## src/rtl/lif_scheduler.sv

```systemverilog
// lif_scheduler: time-multiplexed leaky integrate-and-fire controller.
// Holds the membrane state of N_NEURONS neurons and runs them one at a time
// through a single leak/integrate/fire datapath on every accepted tick.
// Spike IDs leave in ascending order over a one-deep valid/ready port.
//
// Ports:
//   clk, reset    rising-edge clock, synchronous active-high reset
//   tick          start a pass (accepted in IDLE only)
//   thr           firing threshold, captured on an accepted tick
//   cur_idx       neuron whose current is wanted (scan index in SCAN, else 0)
//   cur_in        current for cur_idx, combinational from an external mux
//   spike_valid   spike event pending
//   spike_id      ID of the pending spike
//   spike_ready   consumer accepts the pending spike
//   busy          pass in progress (SCAN or DONE)
//   done          one-cycle pulse when a pass completes
//   overrun       sticky: tick arrived while busy
//   rd_sel        state readback select
//   rd_state      registered state[rd_sel], 0 when out of range
module lif_scheduler #(
    parameter int N_NEURONS  = 4,
    parameter int STATE_W    = 8,
    parameter int CUR_W      = 12,
    parameter int LEAK_SHIFT = 1,
    localparam int IW        = $clog2(N_NEURONS)
) (
    input  logic               clk,
    input  logic               reset,
    input  logic               tick,
    input  logic [STATE_W-1:0] thr,
    output logic [IW-1:0]      cur_idx,
    input  logic [CUR_W-1:0]   cur_in,
    output logic               spike_valid,
    output logic [IW-1:0]      spike_id,
    input  logic               spike_ready,
    output logic               busy,
    output logic               done,
    output logic               overrun,
    input  logic [IW-1:0]      rd_sel,
    output logic [STATE_W-1:0] rd_state
);
    // One extra bit over the wider operand so the add never wraps.
    localparam int SUM_W = ((STATE_W > CUR_W) ? STATE_W : CUR_W) + 1;
    localparam logic [SUM_W-1:0] SAT_MAX = {{(SUM_W-STATE_W){1'b0}}, {STATE_W{1'b1}}};

    typedef enum logic [1:0] {IDLE, SCAN, DONE} fsm_t;
    fsm_t fsm, fsm_nxt;

    logic [N_NEURONS-1:0][STATE_W-1:0] mem;
    logic [STATE_W-1:0] thr_q;
    logic [IW-1:0]      idx;

    logic [STATE_W-1:0] s, decayed, sat;
    logic [SUM_W-1:0]   sum;
    logic               stall, commit, fire, last;

    // A held spike blocks the datapath so events are never dropped and
    // stay in ID order.
    assign stall  = spike_valid & ~spike_ready;
    assign commit = (fsm == SCAN) & ~stall;
    assign last   = (idx == IW'(N_NEURONS - 1));

    assign s       = mem[idx];
    assign decayed = s - (s >> LEAK_SHIFT);
    assign sum     = SUM_W'(decayed) + SUM_W'(cur_in);
    assign sat     = (sum > SAT_MAX) ? {STATE_W{1'b1}} : sum[STATE_W-1:0];
    assign fire    = (sat >= thr_q);

    assign busy    = (fsm != IDLE);
    assign cur_idx = (fsm == SCAN) ? idx : '0;

    always_ff @(posedge clk) begin
        if (reset) fsm <= IDLE;
        else       fsm <= fsm_nxt;
    end

    always_comb begin
        fsm_nxt = fsm;
        done    = 1'b0;
        case (fsm)
            IDLE: if (tick) fsm_nxt = SCAN;
            SCAN: if (commit && last) fsm_nxt = DONE;
            DONE: if (!stall) begin
                done    = 1'b1;
                fsm_nxt = IDLE;
            end
            default: fsm_nxt = IDLE;
        endcase
    end

    always_ff @(posedge clk) begin
        if (reset) begin
            mem         <= '0;
            thr_q       <= '0;
            idx         <= '0;
            spike_valid <= 1'b0;
            spike_id    <= '0;
            overrun     <= 1'b0;
            rd_state    <= '0;
        end else begin
            if (fsm == IDLE && tick) begin
                thr_q <= thr;
                idx   <= '0;
            end
            if (commit) begin
                mem[idx] <= fire ? '0 : sat;
                if (!last) idx <= idx + 1'b1;
            end
            // A new spike on a transfer cycle reloads the slot directly.
            if (commit && fire) begin
                spike_valid <= 1'b1;
                spike_id    <= idx;
            end else if (spike_valid && spike_ready) begin
                spike_valid <= 1'b0;
            end
            if (tick && fsm != IDLE) overrun <= 1'b1;
            rd_state <= (int'(rd_sel) < N_NEURONS) ? mem[rd_sel] : '0;
        end
    end
endmodule
```

## config.mk

```make
export PLATFORM = asap7
export DESIGN_NAME = lif_scheduler
export DESIGN_NICKNAME = d
export VERILOG_FILES = /design/src/rtl/lif_scheduler.sv
export SDC_FILE = /design/constraint.sdc
export NUM_CORES = 1
export LEC_CHECK = 0
export BUFFER_PORTS_ARGS = -buffer_cell BUFx4_ASAP7_75t_R
export CAP_MARGIN = 20
export CORE_MARGIN = 2
export CORE_UTILIZATION = 60
export CORNER = BC
export CTS_CLUSTER_SIZE = 8
export DETAILED_ROUTE_END_ITERATION = 8
export PLACE_DENSITY = 0.79
export SYNTH_ARGS = -nofsm -noshare
export SYNTH_HDL_FRONTEND = slang
export SYNTH_SLANG_ARGS = --single-unit
```

## constraint.sdc

```tcl
# times in ps, capacitances in fF
create_clock -name clk -period 510 [get_ports clk]
set_clock_uncertainty 15 [all_clocks]
set_input_delay 0 -clock clk [delete_from_list [all_inputs] [get_ports clk]]
set_output_delay 0 -clock clk [all_outputs]
set_load 1 [all_outputs]
```

==> results of run 1 <==
## registers in the layout, indices dropped and copies added, names as in the netlist
signal	count
spike_valid	1
mem	32
fsm	2
idx	2
thr_q	8
rd_state	8
overrun	1
spike_id	2
## worst max-delay path, cell delays in order (launching register included)
cell	delay, ps
DFFHQNx1	47
BUFx6f	22
NAND2x1	15
OA211x2	26
OR2x2	17
XNOR2x2	25
AND2x2	16
FAx1	24
FAx1	27
AO32x1	31
AO221x2	34
AO31x2	16
AO221x1	24
OR4x2	40
XNOR2x1	19
OR4x2	40
BUFx3	23
AND4x1	14
AO21x1	16
## synth_stat cells (2+ instances only)
master    count
XOR2x2        2
NAND2x1      54
OA211x2      36
BUFx6f        3
OAI21x1       3
AOI211x1      4
BUFx2        16
AOI21x1       7
XNOR2x1       6
OA222x2       2
AO32x1       16
NOR2x1        6
AOI221x1      5
BUFx3         3
AOI22x1       4
AND2x4        3
OA22x2        4
AND2x2       29
OR4x1         3
OR3x1         3
BUFx4f        2
NAND3x1       2
AO211x2       8
XNOR2x2      11
AND3x1       12
AO221x1       2
INVx1        65
OAI22x1       8
MAJx2         4
AO21x1       31
OA21x2       14
AO22x1        3
FAx1          2
OR2x2         9
AND4x1       14
AO31x2        4
DFFHQNx1     56
## path summary, 6_finish.rpt
check,slack (ps),start,to,cells past startpoint
max,7,idx[1],mem[5],18
min,1,rd_sel[1],rd_state[4],3
max reg2reg,7,idx[1],mem[5],18
min reg2reg,28,mem[30],mem[30],1
## cells by family (layout without fill, tap and decap cells)
logic type / Yosys count / after routing / synth area share, %
flip-flops: 56 / 56 / 27.85
adder cells (fa/ha/maj): 6 / 6 / 1.592
buffers and inverters: 92 / 176 / 9.152
AO/OA/AOI/OAI: 153 / 153 / 33.50
AND/OR/NAND/NOR: 141 / 141 / 22.56
XOR/XNOR: 19 / 19 / 5.347
## power by group through the flow
stage	registers [µW]	logic (µW)	clock network, µW
global route	175	109	105
floorplan	180	75.7	0
finish	175	105	100
CTS	175	103	100
detailed placement	181	93.9	0
global placement	181	93.2	0
## per-stage QoR
step           hold WS (ps)  power (µW)
3_5_place_dp          3.731       275.0
5_1_grt             0.06389       389.2
3_3_place_gp          3.060       274.3
6_report              1.334       380.2
4_1_cts             0.05750       377.6
2_1_floorplan        -3.924       256.2
## layout make-up
| type | count | area [µm²] |
|---|---|---|
| Sequential cell | 56 | 16.33 |
| Inverter | 67 | 3.003 |
| Multi-Input combinational cell | 319 | 36.96 |
| Fill cell | 477 | 27.29 |
| Clock buffer | 8 | 0.9914 |
| Timing Repair Buffer | 101 | 8.850 |
| Tap cell | 72 | 2.100 |
## what timing repair did
| item | 4_1_cts | 5_1_grt |
|---|---|---|
| hold buffers | 47 | 1 |
| setup buffers | 1 | 6 |
| hold endpoints to repair | 41 | 1 |
| pin swaps | 3 | 5 |
| setup endpoints to repair | 2 | 32 |
| resized for setup | 0 | 2 |
## per-layer routing
layer  wire length (µm)  global-route usage (%)  vias to the layer above
M1                    -                       -                     1802
M7                    0                       0                        -
M4                  118                   1.950                       24
M5                   20                   1.040                        0
M2                  469                   16.79                     2473
M6                    0                       0                        0
M3                  635                   16.33                      262
==> results.sh, run 1 <==
export IMPL_setup_ws_ps=7.391
export IMPL_final_cells=623
export IMPL_tns_ps=0
export IMPL_cts_buffer_depth=2
export IMPL_synth_largest_area_cell="DFFHQNx1"
export IMPL_intPower_uw=271.5
export IMPL_die_h_um=13.88
export IMPL_synth_seq_area_share_pct=27.85
export IMPL_total_leakage_power_uw=0.04509
export IMPL_critPathMaxFanout=23
export IMPL_numCtsBuffers=5
export IMPL_fin_crit_sh_pct=98.55
export IMPL_synthDistinctLibCells=48
export IMPL_ios=42
export IMPL_p_sw_share_pct=28.59
export IMPL_cts_tree="built"
export IMPL_p_per_area_nw_per_um2=5573
export IMPL_power_frac_comb_pct=27.6
export IMPL_dieArea_um2=192.8
export IMPL_fmax_ghz=1.990
export IMPL_htreeDepth=2
export IMPL_root_buffer="BUFx2"
export IMPL_vias_per_cell=7.321
export IMPL_cts_sinks=56
export IMPL_fin_util_pct=71.43
export IMPL_tightest_slew_ps=112.4
export IMPL_crit_type="reg -> reg"
export IMPL_gp_congestion=0.5999
export IMPL_final_common_cell="INVx1"
export IMPL_worstSetupEndpointType="flip-flop"
export IMPL_finalNetCount=578
export IMPL_wirelength_um=1244
export IMPL_synth_top_area_share_pct=27.85
export IMPL_post_place_cells=560
export IMPL_drtIter0Drc=153
export IMPL_finalMaxSlewViolations=0
export IMPL_synth_area_leaders="DFFHQNx1 (28%), NAND2x1 (8.1%), OA211x2 (7.2%)"
export IMPL_core_area_um2=95.53
export IMPL_dp_slack_ps=-3.020
export IMPL_grt_pass1_vias=4161
export IMPL_antenna_left=0
export IMPL_dpl_cell_area_um2=63.04
export IMPL_arrival_ps=530
export IMPL_clk_pin_slew_ps=39
export IMPL_port_buffers=41
export IMPL_syn_to_final_growth_pct=16.39
export IMPL_vias=4561
export IMPL_avgRoutedWirePerCell_um=1.997
export IMPL_hold_viol=0
export IMPL_relSlewSlack_pct=64.88
export IMPL_synth_avg_cell_area_um2=0.1255
export IMPL_clkPwrFrac_pct=26.4
export IMPL_diodes=0
export IMPL_clock_latency_ps=45
export IMPL_dp_hpwl_um=940.9
export IMPL_mostFrequentLayoutCells="INVx1 (65), DFFHQNx1 (56), NAND2x1 (54), BUFx2 (54), BUFx4 (41)"
export IMPL_period_needed_ps=502.6
export IMPL_post_route_drc_count=0
export IMPL_async_reset_ff_share_pct=0
export IMPL_firstDrtPassIters=4
export IMPL_setup_violations=0
export IMPL_grt_first_pass_wirelength_um=1965
export IMPL_gr_total_overflow=0
export IMPL_sequentialPowerShare_pct=46.0
export IMPL_required_ps=538
export IMPL_yosysWarnings=1
export IMPL_grtUsageTotal_pct=7.524
export IMPL_grt_max_degree=33
export IMPL_status="completed"
export IMPL_hold_path_class="in -> reg"
export IMPL_synthFlopType="DFFHQNx1"
export IMPL_postLayoutCellArea_um2=68.23
export IMPL_initial_utilization_pct=61.37
export IMPL_layout_drive_gt1_share_pct=44.46
export IMPL_fp_row_count=36
export IMPL_fp_dieW_um=13.88
export IMPL_ys_ff_latch=56
export IMPL_ir_drop_mv=2.893
export IMPL_synth_cells=467
export IMPL_syn_cell_area_um2=58.63
export IMPL_cap_violations=0
export IMPL_switching_power_uw=108.7
export IMPL_crit_path_start_kind="flip-flop"
export IMPL_syn_nets=495
Note: power is estimated with default switching activity, not from simulation.
==> run 2, diff against run 1 <==
--- a/config.mk
+++ b/config.mk
@@ -12,6 +12,7 @@
 export CORNER = BC
 export CTS_CLUSTER_SIZE = 8
 export DETAILED_ROUTE_END_ITERATION = 8
+export GPL_TIMING_DRIVEN = 0
 export PLACE_DENSITY = 0.79
 export SYNTH_ARGS = -nofsm -noshare
 export SYNTH_HDL_FRONTEND = slang
==> run 2 against run 1 <==
Worst hold slack improved by 0.93 ps. Utilization up 1.5 points. Sequential cell count is the same. Setup slack better by 6.1 ps. Non-clock buffer count increased by 18. Largest cell class unchanged.
==> results.sh, run 2 (same netlist as run 1, synthesis figures left out) <==
export IMPL_status="completed"
export IMPL_hold_ws_ps=2.267
export IMPL_arrival_ps=525
export IMPL_vias=4653
export IMPL_grt_first_pass_wirelength_um=2082
export IMPL_initial_utilization_pct=61.37
export IMPL_root_buffer="BUFx2"
export IMPL_clock_latency_ps=47
export IMPL_fp_row_count=36
export IMPL_worstSetupEndpointType="flip-flop"
export IMPL_period_needed_ps=496.5
export IMPL_numCtsBuffers=5
export IMPL_final_common_cell="BUFx2"
export IMPL_tns_ps=0
export IMPL_diodes=0
export IMPL_gr_total_overflow=0
export IMPL_firstDrtPassIters=4
export IMPL_port_buffers=37
export IMPL_drtIter0Drc=120
export IMPL_htreeDepth=2
export IMPL_fmax_ghz=2.014
export IMPL_gp_congestion=0.6122
export IMPL_cts_sinks=56
export IMPL_largest_registers="mem: 32 flops, rd_state: 8 flops, thr_q: 8 flops"
export IMPL_hold_viol=0
export IMPL_rsz0062_at_grt="false"
export IMPL_ir_drop_mv=2.305
export IMPL_die_h_um=13.88
export IMPL_dp_hpwl_um=966.1
export IMPL_clk_pin_slew_ps=40
export IMPL_syn_to_final_growth_pct=18.90
export IMPL_wirelength_um=1301
export IMPL_mostFrequentLayoutCells="BUFx2 (76), INVx1 (65), DFFHQNx1 (56), NAND2x1 (54), BUFx4 (37)"
export IMPL_dieArea_um2=192.8
export IMPL_largest_reg_flops=32
export IMPL_grtUsageTotal_pct=8.030
export IMPL_fp_dieW_um=13.88
export IMPL_core_area_um2=95.53
export IMPL_fillers=490
export IMPL_grt_pass1_vias=4328
export IMPL_p_per_area_nw_per_um2=5508
export IMPL_total_leakage_power_uw=0.04621
export IMPL_required_ps=538
export IMPL_postLayoutCellArea_um2=69.71
export IMPL_antenna_left=0
export IMPL_relSlewSlack_pct=74.51
export IMPL_layout_drive_gt1_share_pct=46.05
export IMPL_tightest_slew_ps=81.57
export IMPL_critPathMaxFanout=10
export IMPL_cap_violations=0
export IMPL_multi_input_area_um2=36.95
export IMPL_ios=42
export IMPL_post_route_drc_count=0
export IMPL_regArea_um2=16.33
export IMPL_cts_tree="built"
export IMPL_dpl_cell_area_um2=64.50
export IMPL_hold_path_class="in -> reg"
export IMPL_grt_max_degree=17
export IMPL_setup_violations=0
export IMPL_crit_path_start_kind="flip-flop"
export IMPL_largest_register="mem"
export IMPL_cts_buffer_depth=2
export IMPL_vias_per_cell=7.259
export IMPL_avgRoutedWirePerCell_um=2.030
export IMPL_finalNetCount=596
export IMPL_crit_type="reg -> reg"
export IMPL_finalMaxSlewViolations=0
export IMPL_fin_crit_sh_pct=97.35
## run 2: area by class of cell
type / instances / share of cell area, %
clock buffers: 8 / 1.422
inverters: 67 / 4.309
flip-flops and latches: 56 / 23.43
plain buffers: 25 / 3.388
repair buffers: 94 / 11.44
well taps: 72 / 3.012
multi-input cells: 319 / 53.00
## run 2: path summary, 6_finish.rpt
| check | to | slack, ps | cells past startpoint | start |
|---|---|---|---|---|
| worst max-delay path | mem[12] | 14 | 18 | idx[1] |
| worst min-delay path | overrun | 2 | 6 | tick |
| worst max register to register | mem[12] | 14 | 18 | idx[1] |
| worst min register to register | mem[28] | 28 | 1 | mem[28] |
## run 2: layer usage
metal / global-route usage, % / vias to the layer above / wire, µm
M3: 17.31 / 259 / 662
M7: 0 / - / 0
M1: - / 1840 / -
M5: 1.247 / 0 / 23
M6: 0 / 0 / 0
M4: 2.071 / 27 / 117
M2: 17.96 / 2527 / 498
## run 2: worst max-delay path: stages, from the launching register on
cell and delay (ps):
DFFHQNx1 46, BUFx6f 20, NAND2x1 7, OA211x2 31, OR2x2 20, XNOR2x2 22, AND2x2 16, FAx1 22
FAx1 29, AO32x1 32, AO221x2 34, AOI21x1 15, AO221x1 25, OR4x2 41, XNOR2x1 19, OR4x2 37
AND2x4 21, BUFx6f 15, AO32x1 22
## run 2: per-stage QoR
stage / total power [µW] / worst slack (ps) / util (%) / instances
global placement: 275.9 / 3.576 / 67.52 / 576
detailed placement: 276.8 / 2.963 / 67.52 / 576
floorplan: 256.2 / 39.24 / - / 467
global route: 392.0 / 0.4889 / 72.97 / 641
finish: 384.0 / 13.52 / 72.97 / 641
CTS: 380.2 / 3.073 / 72.60 / 637
## run 2: timing repair
action,CTS,global route
endpoints found under the setup margin,0,28
setup buffers,0,3
endpoints found under the hold margin,55,4
resized for setup,0,1
hold buffers,53,1
## run 2: where the power goes
part / switching (µW) / internal (µW) / total [µW]
logic: 52.5 / 54.9 / 107
registers: 3.74 / 171 / 175
clock network: 54.9 / 46.9 / 102
==> run 3, diff against run 2 <==
--- a/config.mk
+++ b/config.mk
@@ -7,13 +7,14 @@
 export LEC_CHECK = 0
 export BUFFER_PORTS_ARGS = -buffer_cell BUFx4_ASAP7_75t_R
 export CAP_MARGIN = 20
-export CORE_MARGIN = 2
 export CORE_UTILIZATION = 60
 export CORNER = BC
 export CTS_CLUSTER_SIZE = 8
 export DETAILED_ROUTE_END_ITERATION = 8
 export GPL_TIMING_DRIVEN = 0
 export PLACE_DENSITY = 0.79
+export REMOVE_ABC_BUFFERS = 1
+export SLEW_MARGIN = 10
 export SYNTH_ARGS = -nofsm -noshare
 export SYNTH_HDL_FRONTEND = slang
 export SYNTH_SLANG_ARGS = --single-unit
==> run 3 against run 2 <==
Worst hold slack got worse by 1.8 ps. Count of clock-buffer cells in the layout is 1 lower. Cell area is 2.0% lower. Clock power is 16% lower. Via count decreased by 2.6%. Largest cell class unchanged. Highest routed layer unchanged.
==> results.sh, run 3 (same netlist as run 1, synthesis figures left out) <==
export IMPL_diodes=0
export IMPL_tightest_slew_ps=116.1
export IMPL_firstDrtPassIters=4
export IMPL_syn_to_final_growth_pct=16.46
export IMPL_clk_pin_slew_ps=40
export IMPL_multi_input_area_um2=36.95
export IMPL_largest_reg_flops=32
export IMPL_regArea_um2=16.37
export IMPL_routed_wl_m4_um=110
export IMPL_status="completed"
export IMPL_hold_path_class="in -> reg"
export IMPL_wl_m2_um=434
export IMPL_gr_total_overflow=0
export IMPL_setup_ws_ps=10.27
export IMPL_largest_register="mem"
export IMPL_grt_max_degree=33
export IMPL_vias_per_cell=7.253
export IMPL_cts_sinks=56
export IMPL_core_area_um2=95.53
export IMPL_gp_congestion=0.6212
export IMPL_fin_util_pct=71.47
export IMPL_initial_utilization_pct=61.37
export IMPL_setup_violations=0
export IMPL_ir_drop_mv=2.179
export IMPL_required_ps=539
export IMPL_total_leakage_power_uw=0.04543
export IMPL_cts_tree="built"
export IMPL_grt_first_pass_wirelength_um=1966
export IMPL_clock_latency_ps=46
export IMPL_antenna_left=0
export IMPL_final_common_cell="INVx1"
export IMPL_dr_wl_m3_um=665
export IMPL_grt_pass1_vias=4270
export IMPL_largest_registers="mem: 32 flops, rd_state: 8 flops, thr_q: 8 flops"
export IMPL_die_h_um=11.88
export IMPL_grtUsageTotal_pct=11.00
export IMPL_layout_drive_gt1_share_pct=44.85
export IMPL_numCtsBuffers=5
export IMPL_mostFrequentLayoutCells="INVx1 (65), BUFx2 (56), NAND2x1 (54), DFFHQNx1 (54), BUFx4 (41)"
export IMPL_dieArea_um2=141.2
export IMPL_ios=42
export IMPL_arrival_ps=529
export IMPL_dp_hpwl_um=836.5
export IMPL_fmax_ghz=2.001
export IMPL_tns_ps=0
export IMPL_period_needed_ps=499.7
export IMPL_finalMaxSlewViolations=0
export IMPL_p_per_area_nw_per_um2=5359
export IMPL_crit_path_start_kind="flip-flop"
export IMPL_root_buffer="BUFx2"
export IMPL_critPathMaxFanout=12
export IMPL_fin_crit_sh_pct=97.99
export IMPL_port_buffers=41
export IMPL_relSlewSlack_pct=63.72
export IMPL_finalNetCount=580
export IMPL_dp_slack_ps=-76.59
export IMPL_fillers=493
export IMPL_fp_row_count=36
export IMPL_worstSetupEndpointType="flip-flop"
export IMPL_avgRoutedWirePerCell_um=1.995
export IMPL_fp_dieW_um=11.88
export IMPL_vias=4533
export IMPL_htreeDepth=2
export IMPL_crit_type="reg -> reg"
export IMPL_cap_violations=0
export IMPL_drtIter0Drc=128
export IMPL_wirelength_um=1247
export IMPL_hold_viol=0
export IMPL_cts_buffer_depth=2
export IMPL_post_route_drc_count=0
-- run 3: layer usage --
layer / track usage (%) / part of all wire, %
M6: 0 / 0
M5: 2.546 / 2.9
M3: 24.88 / 53
M2: 23.37 / 35
M7: 0 / 0
M4: 2.169 / 8.8
-- run 3: through the flow --
stage	power (µW)	cells	hold WS, ps	instance area (µm²)
finish	365.9	625	0.4322	68.28
global route	373.5	625	0.1636	68.28
CTS	362.6	620	0.1805	67.86
detailed placement	273.9	555	3.218	62.55
global placement	273.1	555	3.213	62.55
floorplan	249.4	442	-20.27	56.26
-- run 3: worst paths after layout --
| check | from | end | slack, ps | cells after the start |
|---|---|---|---|---|
| setup / recovery | idx[0] | mem[20] | 10 | 17 |
| hold / removal | spike_ready | spike_valid | 0.4 | 6 |
| setup reg to reg | idx[0] | mem[20] | 10 | 17 |
| hold reg to reg | spike_id[0] | spike_id[0] | 27 | 1 |
-- run 3: cell type report --
type	instances	area share, %
Inverter	67	4.399
Sequential cell	56	23.98
Tap cell	72	3.075
Clock buffer	7	0.9823
Multi-Input combinational cell	319	54.11
Clock inverter	1	0.1068
Timing Repair Buffer	103	13.35
-- run 3: what timing repair did --
item / 4_1_cts / 5_1_grt
pin swaps: 3 / 6
hold buffers: 48 / 2
endpoints found under the hold margin: 41 / 2
setup buffers: 9 / 3
setup endpoints to repair: 35 / 34
gates resized for setup: 3 / 1
-- run 3: worst max-delay path, cell delays in order (launching register included) --
cell	delay [ps]
DFFHQNx2	51
INVx2	21
OA211x2	40
OR2x2	19
XNOR2x2	20
AND2x2	16
FAx1	28
FAx1	29
AO32x1	32
AO221x2	34
AO31x2	15
AO221x1	24
OR4x1	36
AND2x2	19
OR4x2	41
BUFx6f	20
AND4x1	14
AO21x1	16
-- run 3: power by group --
group,internal [µW],switching (µW)
Clock,30.6,54.5
Combinational,53.5,52.4
Sequential,171,3.65
Total,255,111
